The PDK used here is ASAP7 with modified .lib files: the timing, capacitance and power values were changed, while the .lef, .gds and wire RC files are unchanged. All results below are for the modified .lib, and differ from what the original PDK gives.

### src/rtl/sram_arbiter.sv
// Two-port SRAM arbiter: pixel reads (A) vs. write buffer (B),
// one transaction in flight, vblank selects priority, timeout abort.
module sram_arbiter #(
  parameter int ADDR_W  = 18,
  parameter int DATA_W  = 16,
  parameter int TIMEOUT = 15
) (
  input  logic              clk,
  input  logic              reset,
  input  logic              vblank,
  input  logic              a_req,
  input  logic [ADDR_W-1:0] a_address,
  output logic              a_ready,
  output logic [DATA_W-1:0] a_data,
  input  logic              b_req,
  input  logic              b_we,
  input  logic [ADDR_W-1:0] b_address,
  input  logic [DATA_W-1:0] b_data_write,
  output logic              b_ready,
  output logic [DATA_W-1:0] b_data,
  output logic [ADDR_W-1:0] address,
  output logic              read,
  output logic              write,
  output logic [DATA_W-1:0] data_write,
  input  logic [DATA_W-1:0] data_read,
  input  logic              ready,
  output logic              grant,
  output logic              busy,
  output logic              timeout_err
);

  typedef enum logic [1:0] {
    S_IDLE,
    S_ISSUE,
    S_WAIT
  } state_e;

  localparam logic [7:0] TO_LIM = 8'(TIMEOUT);

  state_e            state_q, state_d;
  logic              grant_q, grant_d;
  logic              we_q, we_d;
  logic [ADDR_W-1:0] addr_q, addr_d;
  logic [DATA_W-1:0] wdata_q, wdata_d;
  logic [DATA_W-1:0] a_data_q, a_data_d;
  logic [DATA_W-1:0] b_data_q, b_data_d;
  logic              a_rdy_q, a_rdy_d;
  logic              b_rdy_q, b_rdy_d;
  logic [7:0]        cnt_q, cnt_d;
  logic              err_q, err_d;
  logic              pick_b;

  always_ff @(posedge clk or negedge reset) begin
    if (!reset) begin
      state_q  <= S_IDLE;
      grant_q  <= 1'b0;
      we_q     <= 1'b0;
      addr_q   <= '0;
      wdata_q  <= '0;
      a_data_q <= '0;
      b_data_q <= '0;
      a_rdy_q  <= 1'b0;
      b_rdy_q  <= 1'b0;
      cnt_q    <= '0;
      err_q    <= 1'b0;
    end else begin
      state_q  <= state_d;
      grant_q  <= grant_d;
      we_q     <= we_d;
      addr_q   <= addr_d;
      wdata_q  <= wdata_d;
      a_data_q <= a_data_d;
      b_data_q <= b_data_d;
      a_rdy_q  <= a_rdy_d;
      b_rdy_q  <= b_rdy_d;
      cnt_q    <= cnt_d;
      err_q    <= err_d;
    end
  end

  always_comb begin
    state_d  = state_q;
    grant_d  = grant_q;
    we_d     = we_q;
    addr_d   = addr_q;
    wdata_d  = wdata_q;
    a_data_d = a_data_q;
    b_data_d = b_data_q;
    a_rdy_d  = 1'b0;
    b_rdy_d  = 1'b0;
    cnt_d    = cnt_q;
    err_d    = err_q;
    pick_b   = b_req && (!a_req || vblank);
    unique case (state_q)
      S_IDLE: begin
        if (a_req || b_req) begin
          grant_d = pick_b;
          we_d    = pick_b && b_we;
          addr_d  = pick_b ? b_address : a_address;
          if (pick_b) begin
            wdata_d = b_data_write;
          end
          state_d = S_ISSUE;
        end
      end
      S_ISSUE: begin
        cnt_d   = '0;
        state_d = S_WAIT;
      end
      S_WAIT: begin
        if (ready) begin
          state_d = S_IDLE;
          if (grant_q) begin
            b_rdy_d = 1'b1;
            if (!we_q) begin
              b_data_d = data_read;
            end
          end else begin
            a_rdy_d  = 1'b1;
            a_data_d = data_read;
          end
        end else begin
          cnt_d = cnt_q + 8'd1;
          // Abort: requester still gets its pulse, with zeroed data
          if (cnt_d == TO_LIM) begin
            err_d   = 1'b1;
            state_d = S_IDLE;
            if (grant_q) begin
              b_rdy_d  = 1'b1;
              b_data_d = '0;
            end else begin
              a_rdy_d  = 1'b1;
              a_data_d = '0;
            end
          end
        end
      end
      default: state_d = S_IDLE;
    endcase
  end

  assign read        = (state_q == S_ISSUE) && !we_q;
  assign write       = (state_q == S_ISSUE) && we_q;
  assign busy        = (state_q != S_IDLE);
  assign address     = addr_q;
  assign data_write  = wdata_q;
  assign grant       = grant_q;
  assign timeout_err = err_q;
  assign a_ready     = a_rdy_q;
  assign b_ready     = b_rdy_q;
  assign a_data      = a_data_q;
  assign b_data      = b_data_q;

endmodule

### config.mk
export PLATFORM = asap7
export DESIGN_NAME = sram_arbiter
export DESIGN_NICKNAME = d
export VERILOG_FILES = /design/src/rtl/sram_arbiter.sv
export SDC_FILE = /design/constraint.sdc
export NUM_CORES = 1
export LEC_CHECK = 0
export BUFFER_PORTS_ARGS = -buffer_cell BUFx2_ASAP7_75t_R
export CAP_MARGIN = 20
export CELL_PAD_IN_SITES_DETAIL_PLACEMENT = 0
export CELL_PAD_IN_SITES_GLOBAL_PLACEMENT = 2
export CORE_ASPECT_RATIO = 1.25
export CORE_MARGIN = 1
export CORE_UTILIZATION = 31
export CORNER = TC
export CTS_CLUSTER_SIZE = 10
export DETAILED_ROUTE_END_ITERATION = 8
export HOLD_SLACK_MARGIN = 12.0
export PLACE_DENSITY = 0.74
export SLEW_MARGIN = 15
export SYNTH_ARGS = -nofsm -noshare
export SYNTH_HDL_FRONTEND = slang
export SYNTH_SLANG_ARGS = --single-unit
export TC_NLDM_LIB_FILES = /design/modified/asap7sc7p5t_AO_RVT_TT_nldm_211120.lib /design/modified/asap7sc7p5t_INVBUF_RVT_TT_nldm_220122.lib /design/modified/asap7sc7p5t_OA_RVT_TT_nldm_211120.lib /design/modified/asap7sc7p5t_SIMPLE_RVT_TT_nldm_211120.lib /design/modified/asap7sc7p5t_SEQ_RVT_TT_nldm_220123.lib
### constraint.sdc
# times in ps, capacitances in fF
create_clock -name clk -period 795 [get_ports clk]
set_input_delay 79.5 -clock clk [delete_from_list [all_inputs] [get_ports clk]]
set_output_delay 79.5 -clock clk [all_outputs]
set_load 10 [all_outputs]
### asap7_excerpts/config.mk
# From asap7/config.mk (excerpt)
# The design's config.mk overrides what is set with ?=.
export DONT_USE_CELLS          = *x1p*_ASAP7* *xp*_ASAP7*
export DONT_USE_CELLS          += SDF* ICG*
export MIN_ROUTING_LAYER       ?= M2
export MIN_CLK_ROUTING_LAYER   ?= M4
export MAX_ROUTING_LAYER       ?= M7
### asap7_excerpts/tech.lef
# From asap7/lef/asap7_tech_1x_201209.lef (excerpt)
LAYER M1
  TYPE ROUTING ;
  DIRECTION VERTICAL ;
  PITCH 0.036 ;
  WIDTH 0.018 ;
END M1
LAYER M2
  TYPE ROUTING ;
  DIRECTION HORIZONTAL ;
  WIDTH 0.018 ;
  PITCH 0.045 0.036 ;
END M2
LAYER M3
  TYPE ROUTING ;
  DIRECTION VERTICAL ;
  PITCH 0.036 ;
  WIDTH 0.018 ;
END M3
LAYER M4
  TYPE ROUTING ;
  DIRECTION HORIZONTAL ;
  PITCH 0.048 ;
  WIDTH 0.024 ;
END M4
LAYER M5
  TYPE ROUTING ;
  DIRECTION VERTICAL ;
  PITCH 0.048 ;
  WIDTH 0.024 ;
END M5
LAYER M6
  TYPE ROUTING ;
  DIRECTION HORIZONTAL ;
  PITCH 0.064 ;
  WIDTH 0.032 ;
END M6
LAYER M7
  TYPE ROUTING ;
  DIRECTION VERTICAL ;
  PITCH 0.064 ;
  WIDTH 0.032 ;
  TYPE ROUTING ;
  DIRECTION VERTICAL ;
END M7
# From asap7/lef/asap7sc7p5t_28_R_1x_220121a.lef (excerpt)
SITE asap7sc7p5t
  CLASS CORE ;
  SIZE 0.054 BY 0.270 ;
END asap7sc7p5t
### asap7_excerpts/setRC.tcl
# From asap7/setRC.tcl (excerpt)
# kohm/um and fF/um, for estimates until the routed wires are extracted.
set_layer_rc -layer M2 -resistance 4.62311E-02 -capacitance 1.84542E-01
set_layer_rc -layer M3 -resistance 3.63251E-02 -capacitance 1.53955E-01
set_layer_rc -layer M4 -resistance 2.03083E-02 -capacitance 1.89434E-01
set_layer_rc -layer M5 -resistance 1.93005E-02 -capacitance 1.71593E-01
set_layer_rc -layer M6 -resistance 1.18619E-02 -capacitance 1.76146E-01
set_layer_rc -layer M7 -resistance 1.25311E-02 -capacitance 1.47030E-01
set_wire_rc -signal -resistance 3.23151E-02 -capacitance 1.73323E-01
set_wire_rc -clock -resistance 5.13971E-02 -capacitance 1.44549E-01
### asap7_excerpts/modified/cells.lib
/* modified .lib: these are not the original PDK's values */
/* Excerpt of the modified library that the flow read. Cells: for some kinds of gate, the type with
   the most instances after synthesis (run 1). It also covers part of the worst setup path after
   synthesis (run 1). Delay tables are given for some arcs of that path, cut to the rows and columns
   near its slews and loads. Where several tables fit an arc's edges, the slowest sets its delay;
   tables that set no delay on this path are left out. Further tables are examples, with their first
   few index points only. All files have the units and conditions of the first. Other cells,
   attributes and tables are omitted. */
/* /design/modified/asap7sc7p5t_AO_RVT_TT_nldm_211120.lib (modified) */
library (asap7sc7p5t_AO_RVT_TT_nldm_211120) {
  delay_model : table_lookup;
  capacitive_load_unit (1,ff);
  leakage_power_unit : "1pW";
  time_unit : "1ps";
  voltage_unit : "1V";
  input_threshold_pct_fall : 50;
  input_threshold_pct_rise : 50;
  nom_voltage : 0.7;
  output_threshold_pct_fall : 50;
  output_threshold_pct_rise : 50;
  slew_lower_threshold_pct_fall : 10;
  slew_lower_threshold_pct_rise : 10;
  slew_upper_threshold_pct_fall : 90;
  slew_upper_threshold_pct_rise : 90;
  lu_table_template (delay_template_7x7_x1) {
    variable_1 : input_net_transition;
    variable_2 : total_output_net_capacitance;
  }
  power_lut_template (power_template_7x7_x1) {
    variable_1 : input_transition_time;
    variable_2 : total_output_net_capacitance;
  }
  cell (AO21x1_ASAP7_75t_R) {
    area : 0.08748;
    leakage_power () {
      value : 117.693;
    }
    pin (Y) {
      direction : output;
      function : "(A1 * A2) + (B)";
      timing () {
        related_pin : "B";
        timing_sense : positive_unate;
        timing_type : combinational;
        when : "(!A1 * A2)";
        cell_rise (delay_template_7x7_x1) {
          index_1 ("40, 80, 160, 320");
          index_2 ("0.72, 1.44, 2.88");
          values ( \
            "26.9292, 30.6769, 37.7304", \
            "33.6301, 37.471, 44.4786", \
            "42.3093, 46.3892, 53.5213", \
            "52.9517, 57.537, 65.0151" \
          );
        }
      }
      internal_power () {
        related_pin : "B";
        when : "(!A1 * !A2)";
        rise_power (power_template_7x7_x1) {
          index_1 ("5, 10, 20");
          index_2 ("0.72, 1.44, 2.88");
          values ( \
            "0.166769, 0.173458, 0.178934", \
            "0.159905, 0.166216, 0.171894", \
            "0.153179, 0.158499, 0.165663" \
          );
        }
      }
    }
    pin (A1) {
      direction : input;
      capacitance : 0.461501;
      rise_capacitance : 0.461501;
      fall_capacitance : 0.454408;
    }
    pin (A2) {
      direction : input;
      capacitance : 0.473117;
      rise_capacitance : 0.473117;
      fall_capacitance : 0.472776;
    }
    pin (B) {
      direction : input;
      capacitance : 0.473712;
      rise_capacitance : 0.468543;
      fall_capacitance : 0.473712;
    }
  }
}
/* /design/modified/asap7sc7p5t_INVBUF_RVT_TT_nldm_220122.lib (modified) */
library (asap7sc7p5t_INVBUF_RVT_TT_nldm_211120) {
  lu_table_template (delay_template_7x7_x1) {
    variable_1 : input_net_transition;
    variable_2 : total_output_net_capacitance;
  }
  cell (BUFx2_ASAP7_75t_R) {
    area : 0.0729;
    leakage_power () {
      value : 206.003;
    }
    pin (Y) {
      direction : output;
      function : "A";
    }
    pin (A) {
      direction : input;
      capacitance : 0.373995;
      rise_capacitance : 0.373995;
      fall_capacitance : 0.373961;
    }
  }
  cell (BUFx3_ASAP7_75t_R) {
    area : 0.08748;
    pin (Y) {
      direction : output;
      function : "A";
      timing () {
        related_pin : "A";
        timing_sense : positive_unate;
        timing_type : combinational;
        cell_rise (delay_template_7x7_x1) {
          index_1 ("10, 20, 40, 80");
          index_2 ("1.44, 2.88, 5.76");
          values ( \
            "33.8738, 38.6161, 46.9692", \
            "40.3906, 45.0858, 53.3828", \
            "50.7417, 55.5766, 64.0124", \
            "64.7129, 69.811, 78.325" \
          );
        }
      }
    }
    pin (A) {
      direction : input;
      capacitance : 0.440713;
      rise_capacitance : 0.440713;
      fall_capacitance : 0.440696;
    }
  }
  cell (BUFx4f_ASAP7_75t_R) {
    area : 0.11664;
    pin (Y) {
      direction : output;
      function : "A";
      timing () {
        related_pin : "A";
        timing_sense : positive_unate;
        timing_type : combinational;
        cell_fall (delay_template_7x7_x1) {
          index_1 ("10, 20, 40");
          index_2 ("2.88, 5.76, 11.52");
          values ( \
            "38.349, 44.1522, 54.489", \
            "45.4232, 51.3628, 61.674", \
            "57.7134, 63.9207, 74.427" \
          );
        }
      }
    }
    pin (A) {
      direction : input;
      capacitance : 0.702933;
      rise_capacitance : 0.702933;
      fall_capacitance : 0.702625;
    }
  }
  cell (BUFx6f_ASAP7_75t_R) {
    area : 0.1458;
    pin (Y) {
      direction : output;
      function : "A";
      timing () {
        related_pin : "A";
        timing_sense : positive_unate;
        timing_type : combinational;
        cell_rise (delay_template_7x7_x1) {
          index_1 ("5, 10, 20");
          index_2 ("5.76, 11.52");
          values ( \
            "33.8786, 42.2985", \
            "37.2961, 45.7281", \
            "43.8218, 52.2187" \
          );
        }
      }
    }
    pin (A) {
      direction : input;
      capacitance : 0.842009;
      rise_capacitance : 0.841183;
      fall_capacitance : 0.842009;
    }
  }
  cell (INVx1_ASAP7_75t_R) {
    area : 0.04374;
    leakage_power () {
      value : 76.2266;
    }
    pin (Y) {
      direction : output;
      function : "!A";
      timing () {
        related_pin : "A";
        timing_sense : negative_unate;
        timing_type : combinational;
        cell_rise (delay_template_7x7_x1) {
          index_1 ("5, 10");
          index_2 ("0.72, 1.44, 2.88");
          values ( \
            "7.25251, 10.3333, 16.3543", \
            "9.13433, 12.1967, 18.1785" \
          );
        }
      }
    }
    pin (A) {
      direction : input;
      capacitance : 0.477345;
      rise_capacitance : 0.477345;
      fall_capacitance : 0.477128;
    }
  }
}
/* /design/modified/asap7sc7p5t_OA_RVT_TT_nldm_211120.lib (modified) */
library (asap7sc7p5t_OA_RVT_TT_nldm_211120) {
  lu_table_template (delay_template_7x7_x1) {
    variable_1 : input_net_transition;
    variable_2 : total_output_net_capacitance;
  }
  power_lut_template (power_template_7x7_x1) {
    variable_1 : input_transition_time;
    variable_2 : total_output_net_capacitance;
  }
  cell (OA21x2_ASAP7_75t_R) {
    area : 0.10206;
    leakage_power () {
      value : 136.923;
    }
    pin (Y) {
      direction : output;
      function : "(A1 * B) + (A2 * B)";
      timing () {
        related_pin : "A1";
        timing_sense : positive_unate;
        timing_type : combinational;
        cell_rise (delay_template_7x7_x1) {
          index_1 ("20, 40, 80");
          index_2 ("1.44, 2.88");
          values ( \
            "39.2963, 44.7979", \
            "47.7595, 53.3801", \
            "59.4195, 65.1913" \
          );
        }
      }
      internal_power () {
        related_pin : "B";
        when : "(!A1 * A2)";
        rise_power (power_template_7x7_x1) {
          index_1 ("5, 10");
          index_2 ("1.44, 2.88, 5.76");
          values ( \
            "0.211107, 0.221309, 0.231659", \
            "0.206607, 0.216501, 0.227116" \
          );
        }
      }
    }
    pin (A1) {
      direction : input;
      capacitance : 0.449294;
      rise_capacitance : 0.443187;
      fall_capacitance : 0.449294;
    }
    pin (A2) {
      direction : input;
      capacitance : 0.473762;
      rise_capacitance : 0.472978;
      fall_capacitance : 0.473762;
    }
    pin (B) {
      direction : input;
      capacitance : 0.46385;
      rise_capacitance : 0.46385;
      fall_capacitance : 0.45774;
    }
  }
}
/* /design/modified/asap7sc7p5t_SIMPLE_RVT_TT_nldm_211120.lib (modified) */
library (asap7sc7p5t_SIMPLE_RVT_TT_nldm_211120) {
  lu_table_template (delay_template_7x7_x1) {
    variable_1 : input_net_transition;
    variable_2 : total_output_net_capacitance;
  }
  cell (AND5x1_ASAP7_75t_R) {
    area : 0.11664;
    leakage_power () {
      value : 78.9687;
    }
    pin (Y) {
      direction : output;
      function : "(A * B * C * D * E)";
      timing () {
        related_pin : "A";
        timing_sense : positive_unate;
        timing_type : combinational;
        cell_rise (delay_template_7x7_x1) {
          index_1 ("5, 10");
          index_2 ("5.76, 11.52, 23.04");
          values ( \
            "58.3678, 83.312, 131.721", \
            "59.5443, 84.4736, 132.925" \
          );
        }
      }
    }
    pin (A) {
      direction : input;
      capacitance : 0.484527;
      rise_capacitance : 0.48273;
      fall_capacitance : 0.484527;
    }
    pin (B) {
      direction : input;
      capacitance : 0.439602;
      rise_capacitance : 0.439602;
      fall_capacitance : 0.429561;
    }
    pin (C) {
      direction : input;
      capacitance : 0.43873;
      rise_capacitance : 0.43873;
      fall_capacitance : 0.427593;
    }
    pin (D) {
      direction : input;
      capacitance : 0.440083;
      rise_capacitance : 0.440083;
      fall_capacitance : 0.427951;
    }
    pin (E) {
      direction : input;
      capacitance : 0.474723;
      rise_capacitance : 0.474723;
      fall_capacitance : 0.461648;
    }
  }
  cell (NAND2x1_ASAP7_75t_R) {
    area : 0.08748;
    leakage_power () {
      value : 67.5143;
    }
    pin (Y) {
      direction : output;
      function : "(!A) + (!B)";
    }
    pin (A) {
      direction : input;
      capacitance : 0.762441;
      rise_capacitance : 0.762441;
      fall_capacitance : 0.734558;
    }
    pin (B) {
      direction : input;
      capacitance : 0.762555;
      rise_capacitance : 0.761409;
      fall_capacitance : 0.762555;
    }
  }
  cell (NAND2x2_ASAP7_75t_R) {
    area : 0.1458;
    pin (Y) {
      direction : output;
      function : "(!A) + (!B)";
      timing () {
        related_pin : "B";
        timing_sense : negative_unate;
        timing_type : combinational;
        cell_rise (delay_template_7x7_x1) {
          index_1 ("10, 20, 40, 80");
          index_2 ("2.88, 5.76, 11.52, 23.04");
          values ( \
            "25.4903, 36.7148, 58.8654, 102.584", \
            "32.3159, 43.5507, 65.6049, 109.594", \
            "43.2546, 57.4568, 80.2425, 123.834", \
            "59.0148, 78.1371, 106.965, 152.564" \
          );
        }
      }
    }
    pin (A) {
      direction : input;
      capacitance : 1.47998;
      rise_capacitance : 1.47998;
      fall_capacitance : 1.42261;
    }
    pin (B) {
      direction : input;
      capacitance : 1.57043;
      rise_capacitance : 1.56937;
      fall_capacitance : 1.57043;
    }
  }
  cell (NOR2x1_ASAP7_75t_R) {
    area : 0.08748;
    leakage_power () {
      value : 67.2915;
    }
    pin (Y) {
      direction : output;
      function : "(!A * !B)";
      timing () {
        related_pin : "A";
        timing_sense : negative_unate;
        timing_type : combinational;
        cell_rise (delay_template_7x7_x1) {
          index_1 ("5, 10");
          index_2 ("0.72, 1.44");
          values ( \
            "11.965, 15.582", \
            "13.9035, 17.549" \
          );
        }
      }
    }
    pin (A) {
      direction : input;
      capacitance : 0.670911;
      rise_capacitance : 0.645708;
      fall_capacitance : 0.670911;
    }
    pin (B) {
      direction : input;
      capacitance : 0.681511;
      rise_capacitance : 0.681511;
      fall_capacitance : 0.679856;
    }
  }
  cell (OR4x2_ASAP7_75t_R) {
    area : 0.11664;
    leakage_power () {
      value : 211.404;
    }
    pin (Y) {
      direction : output;
      function : "(A) + (B) + (C) + (D)";
      timing () {
        related_pin : "A";
        timing_sense : positive_unate;
        timing_type : combinational;
        cell_rise (delay_template_7x7_x1) {
          index_1 ("5, 10");
          index_2 ("1.44, 2.88");
          values ( \
            "28.6387, 34.672", \
            "31.8997, 37.8218" \
          );
        }
      }
    }
    pin (A) {
      direction : input;
      capacitance : 0.558597;
      rise_capacitance : 0.558597;
      fall_capacitance : 0.557643;
    }
    pin (B) {
      direction : input;
      capacitance : 0.518482;
      rise_capacitance : 0.507467;
      fall_capacitance : 0.518482;
    }
    pin (C) {
      direction : input;
      capacitance : 0.515425;
      rise_capacitance : 0.504728;
      fall_capacitance : 0.515425;
    }
    pin (D) {
      direction : input;
      capacitance : 0.531794;
      rise_capacitance : 0.520229;
      fall_capacitance : 0.531794;
    }
  }
  cell (TIEHIx1_ASAP7_75t_R) {
    area : 0.04374;
    leakage_power () {
      value : 1.06974;
    }
    pin (H) {
      direction : output;
      function : "1";
    }
  }
  cell (XNOR2x2_ASAP7_75t_R) {
    area : 0.16038;
    leakage_power () {
      value : 215.249;
    }
    pin (Y) {
      direction : output;
      function : "(A * B) + (!A * !B)";
      timing () {
        related_pin : "A";
        timing_sense : positive_unate;
        timing_type : combinational;
        when : "B";
        cell_rise (delay_template_7x7_x1) {
          index_1 ("5, 10, 20");
          index_2 ("1.44, 2.88, 5.76");
          values ( \
            "24.1316, 28.2042, 35.1981", \
            "25.404, 29.476, 36.4713", \
            "27.8814, 31.9399, 38.9092" \
          );
        }
      }
    }
    pin (A) {
      direction : input;
      capacitance : 0.81703;
      rise_capacitance : 0.81345;
      fall_capacitance : 0.81703;
    }
    pin (B) {
      direction : input;
      capacitance : 0.789892;
      rise_capacitance : 0.789892;
      fall_capacitance : 0.702047;
    }
  }
}
/* /design/modified/asap7sc7p5t_SEQ_RVT_TT_nldm_220123.lib (modified) */
library (asap7sc7p5t_SEQ_RVT_TT_nldm_220123) {
  lu_table_template (delay_template_7x7) {
    variable_1 : input_net_transition;
    variable_2 : total_output_net_capacitance;
  }
  power_lut_template (passive_power_template_7x1) {
    variable_1 : input_transition_time;
  }
  cell (DFFASRHQNx1_ASAP7_75t_R) {
    area : 0.37908;
    leakage_power () {
      value : 213.531;
    }
    pin (QN) {
      direction : output;
      function : "IQN";
      timing () {
        related_pin : "CLK";
        timing_sense : non_unate;
        timing_type : rising_edge;
        cell_fall (delay_template_7x7) {
          index_1 ("5, 10");
          index_2 ("0.72, 1.44");
          values ( \
            "67.488, 74.9916", \
            "69.6959, 77.2167" \
          );
        }
      }
    }
    pin (CLK) {
      direction : input;
      capacitance : 0.314771;
      rise_capacitance : 0.314771;
      fall_capacitance : 0.313545;
      internal_power () {
        when : "(!D * !RESETN * !SETN * !QN)";
        rise_power (passive_power_template_7x1) {
          index_1 ("5, 10");
          values ( \
            "0.547379, 0.541421" \
          );
        }
      }
    }
    pin (D) {
      direction : input;
      capacitance : 0.381942;
      rise_capacitance : 0.381942;
      fall_capacitance : 0.379953;
    }
    pin (RESETN) {
      direction : input;
      capacitance : 0.503057;
      rise_capacitance : 0.503057;
      fall_capacitance : 0.50138;
    }
    pin (SETN) {
      direction : input;
      capacitance : 0.734026;
      rise_capacitance : 0.732523;
      fall_capacitance : 0.734026;
    }
    ff (IQN,IQNN) {
      clear : "!SETN";
      clocked_on : "CLK";
      next_state : "!D";
      preset : "!RESETN";
    }
  }
}
Results with the modified .lib:
Word level (Yosys, flattened, before mapping)

Cells that the tools add are included.

Register bits after elaboration: 81
Input port bits: 75
Output and inout port bits: 73
Word-level logic and storage cells: 64

Add/sub/neg operators: 1
Eq/ne operators: 7
Muxes and demuxes: 24
Bitwise gates (word level): 2
Reductions and logical operators: 19

Operator list:

| kind                | number |
|---|---|
| $mux 16             | 9 |
| $mux 18             | 1 |
| $pmux 8 s2          | 1 |
| $reduce_and 3->1    | 3 |
| $add 8x1->8 const B | 1 |
| $eq 8x4->1 const B  | 1 |
| $mux 1              | 8 |
| $mux 8              | 1 |
| $mux 2              | 3 |
| $ne 2x2->1 const B  | 3 |
| $pmux 2 s3          | 1 |
| $reduce_and 2->1    | 3 |
| $reduce_bool 2->1   | 3 |
| $logic_and 1x1->1   | 4 |
| $reduce_and 4->1    | 1 |
| $ne 3x3->1 const B  | 1 |
| $eq 2x1->1 const B  | 1 |
| $eq 2x2->1 const B  | 1 |
| $logic_not 1->1     | 2 |
| $logic_not 2->1     | 1 |
| $logic_or 1x1->1    | 2 |
| $not 1->1           | 2 |

Longest topological paths before layout

Gate-level depths: netlist (run 1).

Word-level depth: 5
Depth in mapped cells: 7
Depth with buffers taken out: 4

Worst setup path after synthesis (run 1)

Ideal clock, no wire load.

Path type: flip-flop to flip-flop
Start: register state_q[1]
End: register addr_q[10] (netlist: address[10])
Setup time: 27.9 ps
Arrival time: 371.7 ps
Data required time: 767.1 ps
Setup slack: 395.4 ps
Cell stages (with the launch flop): 7
Path buffers: 3
Clock period less this slack: 399.6 ps
Cells stage by stage: DFFASRHQNx1 > BUFx4f > NAND2x2 > AO21x1 > BUFx6f > BUFx3 > OA21x2

Cells in the longest elaborated chain, start to end: 2

RTL lines:

| element                           | line | text |
|---|---|---|
| start, declared                   | 40   | `state_e state_q, state_d;` |
| start signal, assigned            | 67   | `state_q <= state_d;` |
| $logic_not 2->1                   | 94   | `unique case (state_q)` |
| $reduce_and 2->1 (no source line) | --   |  |
| end signal, assigned              | 70   | `addr_q <= addr_d;` |
| end, declared                     | 43   | `logic [ADDR_W-1:0] addr_q, addr_d;` |

No other way between the ends.
A chain may end at the register's enable or synchronous reset.

Worst setup path after layout (run 1)

Start: register state_q[0]
End: output port write

Cells in the longest elaborated chain, start to end: 2

RTL lines:

| element           | line | text |
|---|---|---|
| $eq 2x1->1        | 143  | `assign write = (state_q == S_ISSUE) && we_q;` |
| $logic_and 1x1->1 | 143  |  |
| end, declared     | 23   | `output logic write,` |

No other way between the ends.

Use of the excerpt's cells after synthesis (run 1)

Cells by type:

| library cell     | number | area (µm²) |
|---|---|---|
| INVx1            | 83     | 3.630 |
| DFFASRHQNx1      | 81     | 30.705 |
| OA21x2           | 51     | 5.205 |
| AO21x1           | 43     | 3.762 |
| NAND2x1          | 38     | 3.324 |
| BUFx2            | 29     | 2.114 |
| NOR2x1           | 19     | 1.662 |
| AND5x1           | 16     | 1.866 |
| BUFx3            | 13     | 1.137 |
| BUFx6f           | 3      | 0.437 |
| NAND2x2          | 2      | 0.292 |
| BUFx4f           | 2      | 0.233 |
| XNOR2x2          | 1      | 0.160 |
| OR4x2            | 1      | 0.117 |
| TIEHIx1          | 1      | 0.044 |
| other types (19) | 71     | 8.354 |
| all cells        | 454    | 63.044 |

Cell delays on the worst setup path before layout (run 1)

Ideal clock, no wire load.

Path type: flip-flop to flip-flop
Launch clock arrival: 0.0 ps

Arc by arc:

| library cell | pins    | transitions | input transition (ps) | fanout | load capacitance (fF) | cell delay (ps) |
|---|---|---|---|---|---|---|
| DFFASRHQNx1  | CLK->QN | rise->fall  | 0.0                   | 1      | 0.70                  | 65.1 |
| BUFx4f       | A->Y    | fall->fall  | 27.2                  | 6      | 5.18                  | 54.6 |
| NAND2x2      | B->Y    | fall->rise  | 27.2                  | 3      | 11.18                 | 69.6 |
| AO21x1       | B->Y    | rise->rise  | 108.5                 | 1      | 0.84                  | 37.4 |
| BUFx6f       | A->Y    | rise->rise  | 15.8                  | 10     | 9.05                  | 45.9 |
| BUFx3        | A->Y    | rise->rise  | 34.8                  | 10     | 4.43                  | 57.4 |
| OA21x2       | A1->Y   | rise->rise  | 35.3                  | 1      | 0.38                  | 41.7 |

Arrival time: 371.7 ps
Data required time: 767.1 ps
Setup slack: 395.4 ps

Results with the modified .lib:
==> flow_summary.ini, run 1 <==
[timing]
drv_slew = 0
max_freq_ghz = 1.53
finalCritPeriodShare_pct = 82.2
setup-violations-final = 0
post-route-min-period_ps = 653
hold_slack_ps = 21.6
tns_ps = 0
timing.final.ws_setup_ps = 142
worst_pin_slew_ps = 228
finalHoldViolations = 0
max-slew-margin-rel_pct = 28.9
skew_ps = 6.60
rsz0062_at_grt = false

[cells_and_area]
final_cell_area_sq_um = 82.4
layout_commonest_cell = BUFx2
antenna_cells = 0
fillCellCount = 1087
area_delta_synth_final_pct = 30.7
final_cell_mix = BUFx2, INVx1, DFFASRHQNx1, TIEHIx1, OA21x2
final_nets = 777
seqCellArea_sq_um = 30.7
multi_input_area_sq_um = 24.1
drive_gt1_share_pct = 43.1

[cts]
clock-root-buffer = BUFx4
cts_buffer_depth = 2
numCtsBuffers = 9
cts_resized = 0
cts_tree = done
cts.sinks = 81
clock_latency_ps = 127
htree_levels = 3
clkTransAtPathRegs_ps = 40

[worst_setup_path]
cp_top_family = flip-flops
cp_slowest_stage_delay_ps = 180
end_kind = output pin
worst-endpoint-arrival_ps = 574
crit_fanout = 28
critical_path.cell_chain = INVx1 -> NAND2x1 -> NOR2x1 -> BUFx2
crit_buf_inv = 2
cp_slowest_cell = DFFASRHQNx1
cp-start-kind = register
crit_type = register to output pin
ff2ff_setup_slack_ps = 276
cp_num_cells = 4
worstRegToRegCells = 4
crit_required_ps = 716

[grt]
grt_pass1_vias = 4836
track_usage_pct = 6.91
grt_max_degree = 82
grt_pass1_wl_microns = 2350
overflow = 0

[job]
max_cap_violations = 0

[placed_design]
placedInstanceArea_sq_um = 76.6
hpwl_microns = 1100
port_buffers = 147
finalWeightedCongestion = 0.551
dp_slack_ps = 276

[power]
p_per_area_nw_per_um2 = 12600
vdd_drop_max_mv = 2.22
leakage_nw = 58.5
p_total_w = 0.00104

[detailed_routing]
m2Wirelength_microns = 557
viasPerCell = 6.07
wl_per_cell_microns = 1.82
antenna_left = 0
via_count = 4998
drtIter0Drc = 99
m4_length_microns = 141
drc = 0
wl_m3_microns = 735
drt-total-wl_microns = 1500
firstDrtPassIters = 4

[synth]
synth_area_leader_cell = DFFASRHQNx1
yosysTopAreaCellShare_pct = 48.7
syn_inst = 454
synthesis.area_sq_um = 63.0
ys_ff_latch = 81
yosysUniqueCellTypes = 34
seq_area_frac_synth_pct = 48.7
yosysWarnings = 1
synth_area_leaders = DFFASRHQNx1, OA21x2, AO21x1
syn_area_per_cell_sq_um = 0.139

[min_path]
hold_path_class = primary input to register
hold_depth = 3

[outcome]
run_status = complete, no violations

[die]
fp.dieW_microns = 14.8
core_area_sq_um = 199
die-area_sq_um = 265
die-height_microns = 17.9
start_util_pct = 31.7
io_pins = 148
rows = 58
## kinds of logic (layout without fill, tap and decap cells)
kind of cell,after synthesis,after routing,synth area share (%)
AO/OA/AOI/OAI,140,140,23.3
XOR/XNOR,1,1,0.254
flip-flops,81,81,48.7
other,1,81,0.0694
AND/OR/NAND/NOR,97,97,14.7
buffers and inverters,134,307,13.0
## flip-flops by register name (all words and copies together) (netlist names)
signal       flops
address         18
a_data          16
b_data          16
data_write      16
cnt_q            8
state_q          2
a_ready          1
b_ready          1
grant            1
timeout_err      1
we_q             1
## synthesized netlist by cell type
library cell,number
AND2x2,3
AND3x1,10
AND3x2,1
AND4x1,2
AND5x1,16
AO211x2,1
AO21x1,43
AO31x2,1
AO32x1,16
AOI211x1,1
AOI21x1,2
BUFx12f,2
BUFx2,29
BUFx3,13
BUFx4f,2
BUFx6f,3
DFFASRHQNx1,81
INVx1,83
INVx2,2
NAND2x1,38
NAND2x2,2
NOR2x1,19
NOR3x1,1
OA211x2,19
OA21x2,51
OAI21x1,4
OAI22x1,2
OR2x2,1
OR3x1,1
OR4x1,1
OR4x2,1
OR5x1,1
TIEHIx1,1
XNOR2x2,1
## final cells by class
type                            count  area share (%)
Timing Repair Buffer              206            18.5
Sequential cell                    81            37.3
Tie cell                           81            4.30
Clock inverter                      4           0.336
Clock buffer                       12            1.68
Tap cell                          116            4.11
Multi-Input combinational cell    238            29.3
Inverter                           85            4.55
## metrics by stage
step | util, % | cells
final | 41.5 | 823
after global routing | 41.5 | 823
after CTS | 41.3 | 820
after detailed placement | 38.6 | 751
after global placement | 38.6 | 751
after floorplan | - | 534
## power by group
| part | switching [W] | internal (W) | leakage, nW |
|---|---|---|---|
| Clock | 0.0000316 | 0.0000655 | 3.02 |
| Combinational | 0.000290 | 0.000230 | 44.8 |
| Sequential | 0.0000339 | 0.000391 | 10.6 |
| Total | 0.000355 | 0.000687 | 58.5 |
## metal layers
layer  up-vias  GRT usage [%]  part of all wire, %
M1        1913              -                    -
M2        2744           14.3                   37
M3         271           14.1                   49
M4          70           2.77                  9.4
M5           0           2.83                  4.3
M6           0              0                    0
M7           -              0                    0
## final timing paths
kind                                            to                    from
max in group asynchronous  address[13]$_DFFE_PN0P_                   reset
min in group asynchronous        a_ready$_DFF_PN0_                   reset
min                         a_data[14]$_DFFE_PN0P_           data_read[14]
max reg2reg                 address[3]$_DFFE_PN0P_  state_q[0]$_DFFE_PN0P_
min reg2reg                      grant$_DFFE_PN0P_       grant$_DFFE_PN0P_
max                                          write  state_q[0]$_DFFE_PN0P_
## timing repair
item / 4_1_cts / 5_1_grt
setup buffers: 0 / 0
hold endpoints to repair: 106 / 3
hold buffers: 53 / 3
## worst reg2reg max path: stages (launching register included)
cell and delay (ps):
DFFASRHQNx1 172, NAND2x2 89, AO21x1 92, BUFx6f 94, OA21x2 53
(Power assumes the default switching activity.)
==> inputs of run 2 (changes only) <==
--- a/config.mk
+++ b/config.mk
@@ -5,6 +5,7 @@
 export SDC_FILE = /design/constraint.sdc
 export NUM_CORES = 1
 export LEC_CHECK = 0
+export ABC_AREA = 1
 export BUFFER_PORTS_ARGS = -buffer_cell BUFx2_ASAP7_75t_R
 export CAP_MARGIN = 20
 export CELL_PAD_IN_SITES_DETAIL_PLACEMENT = 0
==> constraint.sdc (replaced) <==
# times in ps, capacitances in fF
create_clock -name clk -period 680 [get_ports clk]
set_input_delay 68 -clock clk [delete_from_list [all_inputs] [get_ports clk]]
set_output_delay 68 -clock clk [all_outputs]
set_load 10 [all_outputs]
Results with the modified .lib:
==> flow_summary.ini, run 2 <==
[outcome]
run_status = complete, no violations

[detailed_routing]
drtIter0Drc = 43
drc = 0
drt-total-wl_microns = 1390
firstDrtPassIters = 3
m2Wirelength_microns = 534
wl_per_cell_microns = 1.57
m4_length_microns = 169
viasPerCell = 5.36
via_count = 4731
antenna_left = 0
wl_m3_microns = 647

[timing]
max_freq_ghz = 2.16
post-route-min-period_ps = 464
hold_slack_ps = 22.6
finalHoldViolations = 0
drv_slew = 0
rsz0062_at_grt = false
max-slew-margin-rel_pct = 33.4
finalCritPeriodShare_pct = 68.2
setup-violations-final = 0
tns_ps = 0
worst_pin_slew_ps = 213
skew_ps = 5.95

[worst_setup_path]
worstRegToRegCells = 8
cp_slowest_stage_delay_ps = 112
worst-endpoint-arrival_ps = 396
crit_fanout = 6
rr_startpoint = cnt_q[0]$_DFFE_PN0P_
crit_type = register to output pin
crit_buf_inv = 1
critical_path.cell_chain = NAND2x2 -> BUFx2
reg2reg_to = a_data[12]$_DFFE_PN0P_
startpoint = state_q[0]$_DFFE_PN0P_
cp-start-kind = register
ff2ff_setup_slack_ps = 242
crit_required_ps = 612
cp_slowest_cell = DFFASRHQNx1
cp_top_family = flip-flops
end_kind = output pin

[cells_and_area]
largest_register_ffs = 18
antenna_cells = 0
layout_commonest_cell = BUFx2
drive_gt1_share_pct = 39.2
area_delta_synth_final_pct = 39.9
instances_no_fill = 882
final_cell_mix = BUFx2, INVx1, DFFASRHQNx1, TIEHIx1, NOR2x1
final_nets = 836

[die]
io_pins = 148
fp.dieW_microns = 14.6
rows = 58
die-height_microns = 17.8
core_area_sq_um = 196
die-area_sq_um = 259
start_util_pct = 31.4

[grt]
use_m3_pct = 13.0
grt_max_degree = 82
top_usage_layer = M2
grt_pass1_vias = 4634
grt_pass1_wl_microns = 2250
grt_use_m2_pct = 14.5
track_usage_pct = 6.73
globalRoutem4Util_pct = 4.02
overflow = 0

[power]
leakage_nw = 60.5
p_sw_w = 0.000429
clockPowerShare_pct = 7.4
combPwrFrac_pct = 53.1
power_frac_seq_pct = 39.5
power.share.switching_pct = 34.5
p_int_w = 0.000814
vdd_drop_max_mv = 3.44
p_per_area_nw_per_um2 = 14400

[synth]
post-synth-top-count-cell = INVx1
ys.flop_type = DFFASRHQNx1
yosysTopAreaCellShare_pct = 49.9
synth-adder-area-share_pct = 0
ys_ff_latch = 81
syn_inst = 441
synth_comb_area_leader = compound AO/OA/AOI/OAI gates
synth-xor-area-share_pct = 0.805
synth-simple-area-share_pct = 15.8
yosysWarnings = 1
synth_area_leaders = DFFASRHQNx1, AOI21x1, NOR2x1
async_reset_ff_share_pct = 100
synth.top_cells.by_count = INVx1, DFFASRHQNx1, NOR2x1, AOI21x1, AO21x1
syn_area_per_cell_sq_um = 0.140
synth_compound_area_share_pct = 21.5
synthesis.area_sq_um = 61.5
yosysUniqueCellTypes = 27
synth_area_leader_cell = DFFASRHQNx1
seq_area_frac_synth_pct = 49.9

[cts]
htree_levels = 3
cts_tree = done
cts.sinks = 81
numCtsBuffers = 9
cts_resized = 0
clkTransAtPathRegs_ps = 39
cts_setup_buffers = 0
clock_latency_ps = 128
clock-root-buffer = BUFx4
cts_buffer_depth = 2

[min_path]
hold_end = b_data[0]$_DFFE_PN0P_
hold_path_class = primary input to register
hp-start = data_read[0]
hold_depth = 4

[placed_design]
hpwl_microns = 1060
finalWeightedCongestion = 0.558
port_buffers = 147
dp.cells = 768

[job]
max_cap_violations = 0
## run 2: worst max-delay path by stage
stage                                       to  slack, ps  cells past startpoint
finish                                    busy        216                      2
global route                              busy        190                      2
CTS                                       busy        205                      2
detailed placement      a_data[12]$_DFFE_PN0P_        248                      8
global placement         a_data[9]$_DFFE_PN0P_        256                      8
floorplan           data_write[10]$_DFFE_PN0P_        258                      6
## run 2: tightest hold or removal path, stage by stage
cell	delay [ps]
BUFx2	29
BUFx2	38
NAND2x1	29
AOI21x1	14
## run 2: repair_timing
action                                  in CTS  in global routing
endpoints found under the hold margin      150                 11
endpoints found under the setup margin       0                  0
hold buffers                                92                  6
## run 2: layout make-up
class,count,area [sq um]
clock buffer,10,0.991
clock inverter,6,0.408
fill,1064,110
inverter,118,5.19
multi-input combinational,221,23.4
sequential,81,30.7
tap,116,3.38
tie,81,3.54
timing repair buffer,249,18.5
## run 2: metrics by stage
stage	utilization [%]	instance area, sq um	setup slack [ps]	total power, W
2_1_floorplan	-	65.0	258	0.000971
3_3_place_gp	39.5	77.6	256	0.00112
3_5_place_dp	39.5	77.6	248	0.00112
4_1_cts	43.7	85.7	205	0.00125
5_1_grt	43.9	86.1	190	0.00128
6_report	43.9	86.1	216	0.00124
## run 2: metal layers
layer	vias to the layer above	share of wire, %
M7	-	0
M6	0	0
M4	50	12
M5	0	2.4
M3	254	47
M2	2528	39
M1	1899	-
## run 2: kinds of logic (layout without fill, tap and decap cells)
logic type,count (synthesis),count (layout)
other,1,81
DFF,81,81
xor gates and xnor gates,3,3
AOI/OAI and AO/OA,117,117
buffers and inverters,138,383
and+or+nand+nor,101,101
## run 2: power by group through the flow
| stage | Combinational (W) | Clock (W) | Sequential, W |
|---|---|---|---|
| finish | 0.000660 | 0.0000926 | 0.000491 |
| detailed placement | 0.000616 | 0 | 0.000503 |
| global route | 0.000683 | 0.000100 | 0.000495 |
| floorplan | 0.000473 | 0 | 0.000497 |
| global placement | 0.000614 | 0 | 0.000502 |
| CTS | 0.000664 | 0.0000958 | 0.000491 |
==> inputs of run 3 (changes only) <==
--- a/config.mk
+++ b/config.mk
@@ -5,14 +5,14 @@
 export SDC_FILE = /design/constraint.sdc
 export NUM_CORES = 1
 export LEC_CHECK = 0
-export ABC_AREA = 1
+export ABC_AREA = 0
 export BUFFER_PORTS_ARGS = -buffer_cell BUFx2_ASAP7_75t_R
 export CAP_MARGIN = 20
 export CELL_PAD_IN_SITES_DETAIL_PLACEMENT = 0
 export CELL_PAD_IN_SITES_GLOBAL_PLACEMENT = 2
 export CORE_ASPECT_RATIO = 1.25
 export CORE_MARGIN = 1
-export CORE_UTILIZATION = 31
+export CORE_UTILIZATION = 30
 export CORNER = TC
 export CTS_CLUSTER_SIZE = 10
 export DETAILED_ROUTE_END_ITERATION = 8
==> constraint.sdc (replaced) <==
# times in ps, capacitances in fF
create_clock -name clk -period 402 [get_ports clk]
set_input_delay 40.2 -clock clk [delete_from_list [all_inputs] [get_ports clk]]
set_output_delay 40.2 -clock clk [all_outputs]
set_load 10 [all_outputs]
Results with the modified .lib:
==> flow_summary.ini, run 3 (synthesis gave the netlist of run 1 again) <==
[die]
fp.dieW_microns = 15.0
die-area_sq_um = 272
core_area_sq_um = 206
start_util_pct = 30.7
rows = 59
io_pins = 148
die-height_microns = 18.2

[timing]
max_freq_ghz = 2.32
skew_ps = 7.83
worst_pin_slew_ps = 186
finalHoldViolations = 0
drv_slew = 0
finalCritPeriodShare_pct = 107
setup-violations-final = 36
post-route-min-period_ps = 432
timing.final.ws_setup_ps = -29.9
max-slew-margin-rel_pct = 41.8
rsz0062_at_grt = true

[grt]
track_usage_pct = 7.25
overflow = 0
grt_pass1_vias = 5255
grt_pass1_wl_microns = 2550
grt_max_degree = 38

[worst_setup_path]
rr_startpoint = state_q[1]$_DFFE_PN0P_
cp-start-kind = register
crit_required_ps = 362
reg2reg_to = address[11]$_DFFE_PN0P_
critical_path.cell_chain = BUFx6f -> NAND2x2 -> NOR2x2 -> BUFx12f
crit_type = register to output pin
worst-endpoint-arrival_ps = 392
cp_slowest_cell = DFFASRHQNx1
crit_fanout = 3
end_kind = output pin
worstRegToRegCells = 6
cp_slowest_stage_delay_ps = 100
ff2ff_setup_slack_ps = -23

[detailed_routing]
wl_m3_microns = 904
m4_length_microns = 183
via_count = 5569
viasPerCell = 5.86
drt-total-wl_microns = 1760
m2Wirelength_microns = 615
drc = 0
firstDrtPassIters = 4
wl_per_cell_microns = 1.85
antenna_left = 0
drtIter0Drc = 117

[outcome]
run_status = complete, but fails checks
violations = negative setup slack

[cells_and_area]
final_nets = 903
instances_no_fill = 951
drive_gt1_share_pct = 54.3
layout_commonest_cell = BUFx2
area_delta_synth_final_pct = 53.4
largest_register_ffs = 18
post-route-util_pct = 47.0
fillCellCount = 1066
final_cell_mix = BUFx2, INVx1, DFFASRHQNx1, TIEHIx1, OA21x2
antenna_cells = 0

[power]
combPwrFrac_pct = 56.7
power_frac_seq_pct = 35.9
leakage_nw = 83.4
p_int_w = 0.00156
p_sw_w = 0.000765
clockPowerShare_pct = 7.3
p_per_area_nw_per_um2 = 24000
vdd_drop_max_mv = 4.32
power.share.switching_pct = 32.9

[cts]
cts_tree = done
clkTransAtPathRegs_ps = 48
clock-root-buffer = BUFx4
clock_latency_ps = 130
numCtsBuffers = 9
cts_buffer_depth = 2
cts.sinks = 81
htree_levels = 3

[min_path]
hold_depth = 4
hp-start = vblank
hold_path_class = primary input to register
hold_end = data_write[7]$_DFFE_PN0P_

[placed_design]
hpwl_microns = 1150
port_buffers = 147
dp.cells = 767
finalWeightedCongestion = 0.572

[job]
max_cap_violations = 0
==> run 3: cell count changes in the layout (fill, tap and decap cells not counted), sizes merged, moves of 18 or more <==
cell | before | now
OA211 | 0 | 19
AO21 | 20 | 43
OA21 | 19 | 51
AO22 | 18 | 0
NAND2 | 19 | 42
NOR2 | 65 | 19
AOI21 | 53 | 2
BUF | 259 | 337
INV | 124 | 91
==> run 3: how the worst max path moves through the flow <==
stage                           startpoint  slack [ps]  depth (start not counted)                 endpoint
detailed placement    cnt_q[3]$_DFFE_PN0P_          13                          4     cnt_q[7]$_DFFE_PN0P_
CTS                 state_q[1]$_DFFE_PN0P_         -42                          4                    write
global placement      cnt_q[3]$_DFFE_PN0P_          16                          4     cnt_q[7]$_DFFE_PN0P_
global route        state_q[1]$_DFFE_PN0P_         -54                          4                    write
finish              state_q[1]$_DFFE_PN0P_         -30                          4                    write
floorplan           state_q[1]$_DFFE_PN0P_           2                          6  address[10]$_DFFE_PN0P_
==> run 3: routing by layer <==
layer	vias up	GRT usage [%]	share of wire [%]
M2	2962	15.0	35
M7	-	0	0
M1	2173	-	-
M6	2	0	0
M4	77	3.45	10
M5	2	2.26	3.2
M3	353	14.8	51
==> run 3: layout make-up <==
cell class | count | area [sq um] | share of cell area [%]
Clock buffer | 9 | 0.919 | 0.950
Sequential cell | 81 | 30.7 | 31.8
Inverter | 85 | 3.82 | 3.95
Tap cell | 118 | 3.44 | 3.56
Clock inverter | 7 | 0.889 | 0.920
Timing Repair Buffer | 328 | 27.3 | 28.2
Tie cell | 81 | 3.54 | 3.66
Multi-Input combinational cell | 242 | 26.1 | 27.0
==> run 3: critical path: cells and delay by family, from the launching register on <==
family	cells	cell delay, ps
buf+inv	2	107
simple gates	2	54
flops	1	100
==> run 3: power by group through the flow <==
stage | clock (W) | combinational, W | sequential [W]
after floorplan | 0 | 0.000891 | 0.000836
after global placement | 0 | 0.00108 | 0.000847
after detailed placement | 0 | 0.00108 | 0.000848
after CTS | 0.000174 | 0.00119 | 0.000828
after global routing | 0.000182 | 0.00135 | 0.000842
final | 0.000170 | 0.00132 | 0.000834
==> run 3: repair_timing <==
action,4_1_cts,5_1_grt
hold endpoints to repair,103,19
resized for setup,19,41
pin swaps,2,8
cloned,0,11
hold buffers,130,19
setup buffers,6,2
setup endpoints to repair,4,58
==> run 3: metrics by stage <==
step / hold slack, ps / TNS [ps] / setup WS, ps / power, W / cell area, sq um
2_1_floorplan: 12.9 / 0 / 2.39 / 0.00173 / 66.5
3_3_place_gp: 73.0 / 0 / 15.5 / 0.00192 / 78.7
3_5_place_dp: 72.7 / 0 / 13.3 / 0.00193 / 78.7
4_1_cts: 12.3 / -461 / -41.6 / 0.00219 / 91.7
5_1_grt: 12.3 / -1000 / -53.5 / 0.00238 / 96.7
6_report: 21.8 / -506 / -29.9 / 0.00232 / 96.7
